$ cat src/rtl/debounce_pkg.sv
// Shared state encoding and counter sizing for the multi-channel button debouncer.
// Compile with +define+DEBOUNCE_REPEAT_EN to enable hold-to-repeat press pulses.
package debounce_pkg;

  // Bit 3 of the state is the debounced level; bit 2 marks the one-cycle accept state.
  localparam logic [3:0] INI  = 4'b0000;
  localparam logic [3:0] WQ   = 4'b0001;
  localparam logic [3:0] SCEN = 4'b1100;
  localparam logic [3:0] CCR  = 4'b1000;
  localparam logic [3:0] WFCR = 4'b1001;

  localparam int unsigned CLEAN_BIT = 3;
  localparam int unsigned PULSE_BIT = 2;

  function automatic int unsigned cnt_width(input int unsigned a,
                                            input int unsigned b,
                                            input int unsigned c);
    int unsigned m;
    m = a;
    if (b > m) m = b;
    if (c > m) m = c;
    return $clog2(m) + 1;
  endfunction

endpackage

$ cat src/rtl/debounce_multi_if.sv
// Button bundle: raw levels in, debounced level and press/release pulses out.
interface debounce_multi_if #(
  parameter int unsigned W = 1
);
  logic [W-1:0] btn_raw;
  logic [W-1:0] clean;
  logic [W-1:0] single;
  logic [W-1:0] release_p;

  modport master (output btn_raw, input clean, input single, input release_p);
  modport slave  (input btn_raw, output clean, output single, output release_p);
endinterface

$ cat src/rtl/debounce_ch.sv
// One debounced button: 2-flop synchroniser, settle FSM, counter, optional repeat flag.
// Repeat pulses are built only when DEBOUNCE_REPEAT_EN is defined.
module debounce_ch
  import debounce_pkg::*;
#(
  parameter int unsigned DB_CYCLES  = 1_000_000,
  parameter int unsigned REP_DELAY  = 25_000_000,
  parameter int unsigned REP_PERIOD = 5_000_000
) (
  input logic             clk,
  input logic             rst_n,
  debounce_multi_if.slave bus
);

  localparam int unsigned      CNT_W   = cnt_width(DB_CYCLES, REP_DELAY, REP_PERIOD);
  localparam logic [CNT_W-1:0] DB_LAST = CNT_W'(DB_CYCLES - 1);

  logic             s1_q, s2_q;
  logic [3:0]       state_q, state_d;
  logic [CNT_W-1:0] cnt_q, cnt_d;
  logic             release_q, release_d;

  always_ff @(posedge clk or negedge rst_n) begin
    if (!rst_n) begin
      s1_q <= 1'b0;
      s2_q <= 1'b0;
    end else begin
      s1_q <= bus.btn_raw[0];
      s2_q <= s1_q;
    end
  end

`ifdef DEBOUNCE_REPEAT_EN
  localparam logic [CNT_W-1:0] REP_DLY_LAST = CNT_W'(REP_DELAY - 1);
  localparam logic [CNT_W-1:0] REP_PER_LAST = CNT_W'(REP_PERIOD - 1);

  logic rep_q, rep_d;
  logic rep_pulse_q, rep_pulse_d;
`endif

  always_comb begin
    state_d = state_q;
    cnt_d   = cnt_q;
`ifdef DEBOUNCE_REPEAT_EN
    rep_d   = rep_q;
`endif
    case (state_q)
      INI: begin
        cnt_d = '0;
        if (s2_q) state_d = WQ;
      end
      WQ: begin
        if (!s2_q) begin
          state_d = INI;
          cnt_d   = '0;
        end else if (cnt_q == DB_LAST) begin
          state_d = SCEN;
          cnt_d   = '0;
        end else begin
          cnt_d = cnt_q + CNT_W'(1);
        end
      end
      SCEN: begin
        state_d = CCR;
        cnt_d   = '0;
      end
      CCR: begin
        if (!s2_q) begin
          state_d = WFCR;
          cnt_d   = '0;
`ifdef DEBOUNCE_REPEAT_EN
          rep_d   = 1'b0;
`endif
        end else begin
`ifdef DEBOUNCE_REPEAT_EN
          if (cnt_q == (rep_q ? REP_PER_LAST : REP_DLY_LAST)) begin
            cnt_d = '0;
            rep_d = 1'b1;
          end else begin
            cnt_d = cnt_q + CNT_W'(1);
          end
`else
          cnt_d = '0;
`endif
        end
      end
      WFCR: begin
        if (s2_q) begin
          state_d = CCR;
          cnt_d   = '0;
        end else if (cnt_q == DB_LAST) begin
          state_d = INI;
          cnt_d   = '0;
        end else begin
          cnt_d = cnt_q + CNT_W'(1);
        end
      end
      default: begin
        state_d = INI;
        cnt_d   = '0;
      end
    endcase
  end

  // Pulses are registered from next-state values so they line up with the state
  // they describe; s1_q is the s2 level the channel will see in that cycle.
  always_comb begin
    release_d = (state_d == WFCR) && (cnt_d == DB_LAST) && !s1_q;
  end

`ifdef DEBOUNCE_REPEAT_EN
  always_comb begin
    rep_pulse_d = (state_d == CCR) &&
                  (cnt_d == (rep_d ? REP_PER_LAST : REP_DLY_LAST));
  end

  always_ff @(posedge clk or negedge rst_n) begin
    if (!rst_n) begin
      rep_q       <= 1'b0;
      rep_pulse_q <= 1'b0;
    end else begin
      rep_q       <= rep_d;
      rep_pulse_q <= rep_pulse_d;
    end
  end
`endif

  always_ff @(posedge clk or negedge rst_n) begin
    if (!rst_n) begin
      state_q   <= INI;
      cnt_q     <= '0;
      release_q <= 1'b0;
    end else begin
      state_q   <= state_d;
      cnt_q     <= cnt_d;
      release_q <= release_d;
    end
  end

  assign bus.clean     = state_q[CLEAN_BIT];
  assign bus.release_p = release_q;
`ifdef DEBOUNCE_REPEAT_EN
  assign bus.single    = state_q[PULSE_BIT] | rep_pulse_q;
`else
  assign bus.single    = state_q[PULSE_BIT];
`endif

endmodule

$ cat src/rtl/debounce_multi.sv
// N-channel pushbutton debouncer: independent channels plus an any-pressed flag.
// Optional hold-to-repeat pulses are enabled by defining DEBOUNCE_REPEAT_EN.
module debounce_multi
  import debounce_pkg::*;
#(
  parameter int unsigned N_CH       = 5,
  parameter int unsigned DB_CYCLES  = 1_000_000,
  parameter int unsigned REP_DELAY  = 25_000_000,
  parameter int unsigned REP_PERIOD = 5_000_000
) (
  input  logic            clk,
  input  logic            rst_n,
  input  logic [N_CH-1:0] btn_raw,
  output logic [N_CH-1:0] clean,
  output logic [N_CH-1:0] single,
  output logic [N_CH-1:0] release_p,
  output logic            any_pressed
);

  for (genvar i = 0; i < N_CH; i++) begin : g_ch
    debounce_multi_if #(.W(1)) ch_if ();

    assign ch_if.btn_raw = btn_raw[i];
    assign clean[i]      = ch_if.clean;
    assign single[i]     = ch_if.single;
    assign release_p[i]  = ch_if.release_p;

    debounce_ch #(
      .DB_CYCLES (DB_CYCLES),
      .REP_DELAY (REP_DELAY),
      .REP_PERIOD(REP_PERIOD)
    ) u_ch (
      .clk  (clk),
      .rst_n(rst_n),
      .bus  (ch_if.slave)
    );
  end

  assign any_pressed = |clean;

endmodule

$ cat config.mk
export PLATFORM = asap7
export DESIGN_NAME = debounce_multi
export DESIGN_NICKNAME = d
export VERILOG_FILES = /design/src/rtl/debounce_pkg.sv /design/src/rtl/debounce_multi_if.sv /design/src/rtl/debounce_ch.sv /design/src/rtl/debounce_multi.sv
export SDC_FILE = /design/constraint.sdc
export NUM_CORES = 1
export LEC_CHECK = 0
export ABC_AREA = 0
export BUFFER_PORTS_ARGS = -buffer_cell BUFx2_ASAP7_75t_R
export CORE_ASPECT_RATIO = 1.1
export CORE_UTILIZATION = 57
export CORNER = TC
export DETAILED_ROUTE_END_ITERATION = 8
export PLACE_DENSITY = 0.81
export SYNTH_ARGS = -nofsm -noshare
export SYNTH_HDL_FRONTEND = slang
export SYNTH_SLANG_ARGS = --single-unit
$ cat constraint.sdc
# times in ps, capacitances in fF
create_clock -name clk -period 450 [get_ports clk]
set_input_delay 67.5 -clock clk [delete_from_list [all_inputs] [get_ports clk]]
set_output_delay 67.5 -clock clk [all_outputs]
set_load 1 [all_outputs]
==> results by group, run 1 <==
Drt
  • DR DRC count: 0
  • Post-DR vias/cell: 7.13
  • Mean routed wirelength per cell: 1.81 um
  • Via count: 8,260
  • Final wirelength: 2.10 mm
  • First-pass DRT Iterations: 4
  • Iter 0 DRT Violations: 273
  • Post-route antenna net violation count: 0

Pwr
  • Leak pwr: 103 nW
  • Power density cells: 4500 nW/um^2
  • Total power draw: 643 uW
  • Worst IR drop on VDD: 2.16 mV

Floorplan
  • Initial Utilization: 58.0%
  • Die ar.: 285 sq um
  • Core box area: 218 sq um
  • DIE HEIGHT: 17.6 um
  • Rows: 57
  • IO Count: 23
  • Die Width: 16.2 um

Yosys
  • Synth top area cells: DFFASRHQNx1 (48%), XOR2x2 (6.1%), AND3x1 (5.0%)
  • Leading area contributor after synthesis: DFFASRHQNx1
  • Synthesized area: 126 sq um
  • Number of synthesis warnings: 1
  • Post-synthesis sequential area ratio: 48.0%
  • Post-Syn Area per Cell: 0.151 sq um
  • Post-synthesis register bit count: 160
  • Top cell type's share of synthesized area: 48.0%
  • Post-synth cell types: 32
  • Cells after Synth: 839

Worst setup path
  • Critical Path Fanout Max: 9
  • Crit path DAT: 480 ps
  • Critical path, cell by cell: OR5x1 -> OR3x1 -> OR5x1 -> OR2x2 -> XNOR2x2 -> AND5x1 -> AND3x1
  • R2R depth: 7
  • Worst path most repeated cell: OR5x1
  • Setup crit start kind: flop
  • Crit. End Element: flop
  • Max incr delay on CP: 80 ps
  • Slowest cell on the critical path: OR5x1
  • Setup CP Type: flop to flop
  • CP required: 515 ps

GRT
  • First-pass GRT wire length: 3.56 mm
  • Vias in the first global route: 7,524
  • Total track usage: 9.39%
  • Remaining Overflow, GRT: 0
  • Largest net degree at the start of global routing: 80

Clocking
  • CTS tree: done
  • CTS buffer count: 17
  • Postcts setup bufs: 0
  • Clk slew on worst S/H paths: 17 ps
  • CTS HTree Levels: 4
  • Root Driver: BUFx4
  • Clock buffer depth: 2
  • Worst skew pair latency: 85 ps
  • Sink Count: 160
  • Hold Buf Count CTS: 10
  • CTS resizes: 0

Hold path
  • Min-Delay Path Class: primary input to asynchronous set/reset pin

Finish
  • Fillers: 1,100
  • Commonest non-fill, non-tap cells in the layout: DFFASRHQNx1 (160), TIEHIx1 (160), AND3x1 (72)
  • Area Overhead vs Synth: 13.2%
  • Antenna diode count: 0
  • Share of cells above drive strength 1: 24.8%
  • Non-Filler Instances: 1,158
  • Final Net Count: 1,039

Timing
  • Worst slew margin: 26.6%
  • Worst Skew: 5.79 ps
  • Fin Hold WS: 2.53 ps
  • Final setup fails: 0
  • Unrepaired setup endpoints after global routing: no
  • Tmin final: 415 ps
  • Total negative slack: 0 ps
  • Slew @ Worst Pin: 235 ps
  • Final-report max-slew violation count: 0
  • Hold Vio Cnt, Final: 0
  • Final Cycle Share: 92.3%
  • Fmax: 2410 MHz

Place
  • GP Congestion: 0.578
  • Buffers on Ports: 22
  • Placed cell count: 1,117
  • DP Wirelength: 1.54 mm

Job
  • # Max-Cap Violations: 0

Outcome
  • Run status: complete, no violations
worst max-delay path, delay by kind of cell, from the launching register on:
family / cells / cell delay, ps
XOR/XNOR: 1 / 30
flip-flops: 1 / 76
AND/OR/NAND/NOR: 6 / 287
logic make-up (layout without fill, tap and decap cells):
logic type	Yosys count	in the layout	share of synthesized area (%)
simple gates	421	421	31.4
buf+inv	116	162	5.20
flops	160	160	48.0
other cells	1	160	0.0346
compound gates	75	75	6.92
xor+xnor	66	66	8.38
area by class of cell:
type | count | area, sq um | area share [%]
clock inverter | 11 | 0.977 | 0.683
clock buffer | 20 | 3.95 | 2.76
tie | 160 | 7.00 | 4.89
tap | 114 | 3.32 | 2.32
inverter | 71 | 3.11 | 2.17
multi-input combinational | 562 | 59.1 | 41.3
sequential | 160 | 60.7 | 42.4
timing repair buffer | 60 | 4.93 | 3.45
layer usage:
metal / global-route usage [%] / up-vias / wire, um
M1: - / 3128 / -
M7: 0 / - / 0
M5: 2.20 / 0 / 33
M4: 2.13 / 43 / 180
M2: 22.6 / 4644 / 794
M6: 0 / 0 / 0
M3: 19.2 / 445 / 1090
stage by stage:
| step | setup slack [ps] | instance area [sq um] | utilization [%] |
|---|---|---|---|
| floorplan | 28.1 | 133 | - |
| finish | 34.9 | 143 | 65.7 |
| detailed placement | 40.3 | 137 | 63.1 |
| global placement | 45.5 | 137 | 63.1 |
| global route | 24.1 | 143 | 65.7 |
| CTS | 36.6 | 143 | 65.7 |
Yosys cell counts:
library cell	instances
DFFASRHQNx1	160
AND3x1	72
INVx1	71
OR3x1	59
NAND2x1	56
AND2x2	54
XOR2x2	48
BUFx2	40
OAI21x1	40
OR4x1	35
NOR2x1	32
OR2x2	32
AND5x1	30
AND4x1	25
XNOR2x2	18
OR5x1	16
OA21x2	8
NOR3x1	7
OA211x2	7
AO21x1	6
AOI21x1	6
BUFx3	3
AO22x1	2
BUFx6f	2
NAND3x1	2
OAI22x1	2
AND4x2	1
AO221x1	1
AOI211x1	1
AOI221x1	1
AOI22x1	1
TIEHIx1	1
report_power, final:
group | switching (mW) | internal [mW]
combinational | 0.0307 | 0.0105
sequential | 0.00304 | 0.241
clock | 0.165 | 0.193
total | 0.199 | 0.444
registers in the layout, indices dropped and copies added, names as in the netlist:
name,cells
g_ch.u_ch.s1_q,5
g_ch.u_ch.bus.release_p,5
g_ch.u_ch.state_q,15
g_ch.u_ch.cnt_q,130
g_ch.u_ch.s2_q,5
final timing paths:
path	from	to	slack, ps
setup reg to reg	g_ch[3].u_ch.cnt_q[1]	g_ch[3].u_ch.bus.release_p	35
hold / removal	rst_n	g_ch[1].u_ch.cnt_q[23]	3
max in group asynchronous	rst_n	g_ch[3].u_ch.cnt_q[2]	290
setup / recovery	g_ch[3].u_ch.cnt_q[1]	g_ch[3].u_ch.bus.release_p	35
min in group clk	btn_raw[0]	g_ch[0].u_ch.s1_q	18
hold reg to reg	g_ch[1].u_ch.s1_q	g_ch[1].u_ch.s2_q	50
Power figures use the tool's default switching activity.
==> run 2, diff against run 1 <==
Settings changed: GPL_TIMING_DRIVEN from default to 0.
==> run 2 against run 1 <==
Against the previous run:
- first-iteration DRC count is 0.37% lower
- count of clock-buffer cells in the layout is 6 higher
- worst setup slack lost 25 ps
- global-route usage about the same
- clock skew grew 1.4 ps
- critical path type unchanged
==> results by group, run 2 (synthesized netlist as in run 1, its figures left out) <==
Finish
  • Register Area: 60.7 sq um
  • Area Overhead vs Synth: 15.3%
  • Fillers: 1,110
  • Share of cells above drive strength 1: 26.6%
  • Area of the multi-input gates: 59.1 sq um
  • Antenna diode count: 0
  • Final instance area: 146 sq um
  • Final Net Count: 1,063
  • Commonest non-fill, non-tap cells in the layout: DFFASRHQNx1 (160), TIEHIx1 (160), BUFx2 (75)
  • Largest register FFs: 130
  • Biggest register: g_ch.u_ch.cnt_q
  • Biggest regs: g_ch.u_ch.cnt_q: 130 flops, g_ch.u_ch.state_q: 15 flops

Worst setup path
  • Critical Path Fanout Max: 10
  • Slowest cell on the critical path: DFFASRHQNx1
  • CP required: 515 ps
  • Crit path DAT: 504 ps
  • Worst path most repeated cell: OR3x1
  • CP Depth: 9
  • Max incr delay on CP: 76 ps
  • Crit. End Element: flop
  • Worst Path Buf+Inv: 2
  • R2R depth: 9
  • Crit path max-delay family: simple AND/OR/NAND/NOR gates
  • Critical path, cell by cell: OR5x1 -> BUFx3 -> OR3x1 -> BUFx6f -> OR4x1 -> OR3x1 -> XOR2x2 -> AND3x1 -> AND5x1
  • Setup crit start kind: flop
  • Setup CP Type: flop to flop

Floorplan
  • IO Count: 23
  • Initial Utilization: 58.0%
  • Die Width: 16.2 um
  • DIE HEIGHT: 17.6 um
  • Rows: 57
  • Die ar.: 285 sq um
  • Core box area: 218 sq um

Job
  • # Max-Cap Violations: 0

Clocking
  • Worst skew pair latency: 86 ps
  • CTS HTree Levels: 4
  • Root Driver: BUFx4
  • CTS resizes: 0
  • Clock buffer depth: 2
  • CTS buffer count: 17
  • CTS tree: done
  • Clk slew on worst S/H paths: 16 ps
  • Sink Count: 160

Timing
  • Tmin final: 440 ps
  • Slew @ Worst Pin: 109 ps
  • Worst Skew: 7.21 ps
  • Hold Vio Cnt, Final: 0
  • Fmax: 2270 MHz
  • Worst slew margin: 65.8%
  • Total negative slack: 0 ps
  • Final setup fails: 0
  • PnR worst setup slack: 10.1 ps
  • Final Cycle Share: 97.7%
  • Unrepaired setup endpoints after global routing: no
  • Final-report max-slew violation count: 0

Pwr
  • Total power draw: 670 uW
  • Power density cells: 4600 nW/um^2
  • Worst IR drop on VDD: 1.98 mV
  • Leak pwr: 107 nW

Drt
  • First-pass DRT Iterations: 4
  • Post-DR vias/cell: 7.05
  • Mean routed wirelength per cell: 1.79 um
  • Final wirelength: 2.12 mm
  • Post-route antenna net violation count: 0
  • Via count: 8,339
  • Iter 0 DRT Violations: 272
  • DR DRC count: 0

GRT
  • Vias in the first global route: 7,729
  • First-pass GRT wire length: 3.54 mm
  • Largest net degree at the start of global routing: 77
  • Remaining Overflow, GRT: 0
  • Total track usage: 9.36%

Place
  • Buffers on Ports: 22
  • GP Congestion: 0.577
  • Placed instance area: 139 sq um
  • DP Worst Slack: 8.26 ps
  • DP Wirelength: 1.52 mm

Hold path
  • Min-Delay Path Depth: 3
  • Min-Delay Path Class: primary input to flop

Outcome
  • Run status: complete, no violations
run 2: cell count changes in the layout (fill, tap and decap cells not counted), sizes merged:
cell and delta:
BUF +30, INV -5
run 2: per-stage QoR:
stage	util, %	std cells	hold slack, ps
finish	66.9	1183	16.2
global route	66.9	1183	11.3
CTS	66.7	1179	3.37
detailed placement	63.9	1136	53.8
global placement	63.5	1134	52.0
floorplan	-	998	46.3
run 2: worst register-to-register path, stage by stage (launching register included):
cell	delay (ps)
DFFASRHQNx1	76
OR5x1	54
BUFx3	27
OR3x1	35
BUFx6f	24
OR4x1	54
OR3x1	44
XOR2x2	40
AND3x1	25
AND5x1	42
run 2: report_power, final:
group / switching, mW / internal, mW / leakage, nW / total, mW
Combinational: 0.0304 / 0.0123 / 76.5 / 0.0428
Sequential: 0.00387 / 0.241 / 23.1 / 0.245
Clock: 0.158 / 0.224 / 7.67 / 0.382
Total: 0.192 / 0.478 / 107 / 0.670
run 2: repair_timing:
item,in CTS,in global routing
hold buffers,11,1
hold endpoints to repair,40,1
endpoints found under the setup margin,0,1
setup buffers,0,3
run 2: per-layer routing:
metal  wire length (um)  up-vias  GRT usage (%)
M7                    0        -              0
M6                    0        0              0
M5                   38        0           2.34
M4                  177       32           2.09
M3                 1110      428           19.5
M2                  794     4702           21.9
M1                    -     3177              -
run 2: area by class of cell:
type	count	share of cell area [%]
multi-input combinational	562	40.6
sequential	160	41.6
clock inverter	6	0.340
tap	114	2.28
inverter	71	2.13
buffer	45	2.38
tie	160	4.81
clock buffer	26	3.33
timing repair buffer	39	2.51
run 2: worst paths after layout:
path                                               to  slack (ps)             startpoint
setup / recovery           g_ch[1].u_ch.bus.release_p          10  g_ch[1].u_ch.cnt_q[1]
hold / removal                      g_ch[3].u_ch.s1_q          16             btn_raw[3]
setup reg to reg           g_ch[1].u_ch.bus.release_p          10  g_ch[1].u_ch.cnt_q[1]
hold reg to reg                     g_ch[3].u_ch.s2_q          53      g_ch[3].u_ch.s1_q
max in group asynchronous      g_ch[3].u_ch.cnt_q[20]         270                  rst_n
min in group asynchronous      g_ch[1].u_ch.cnt_q[12]          19                  rst_n
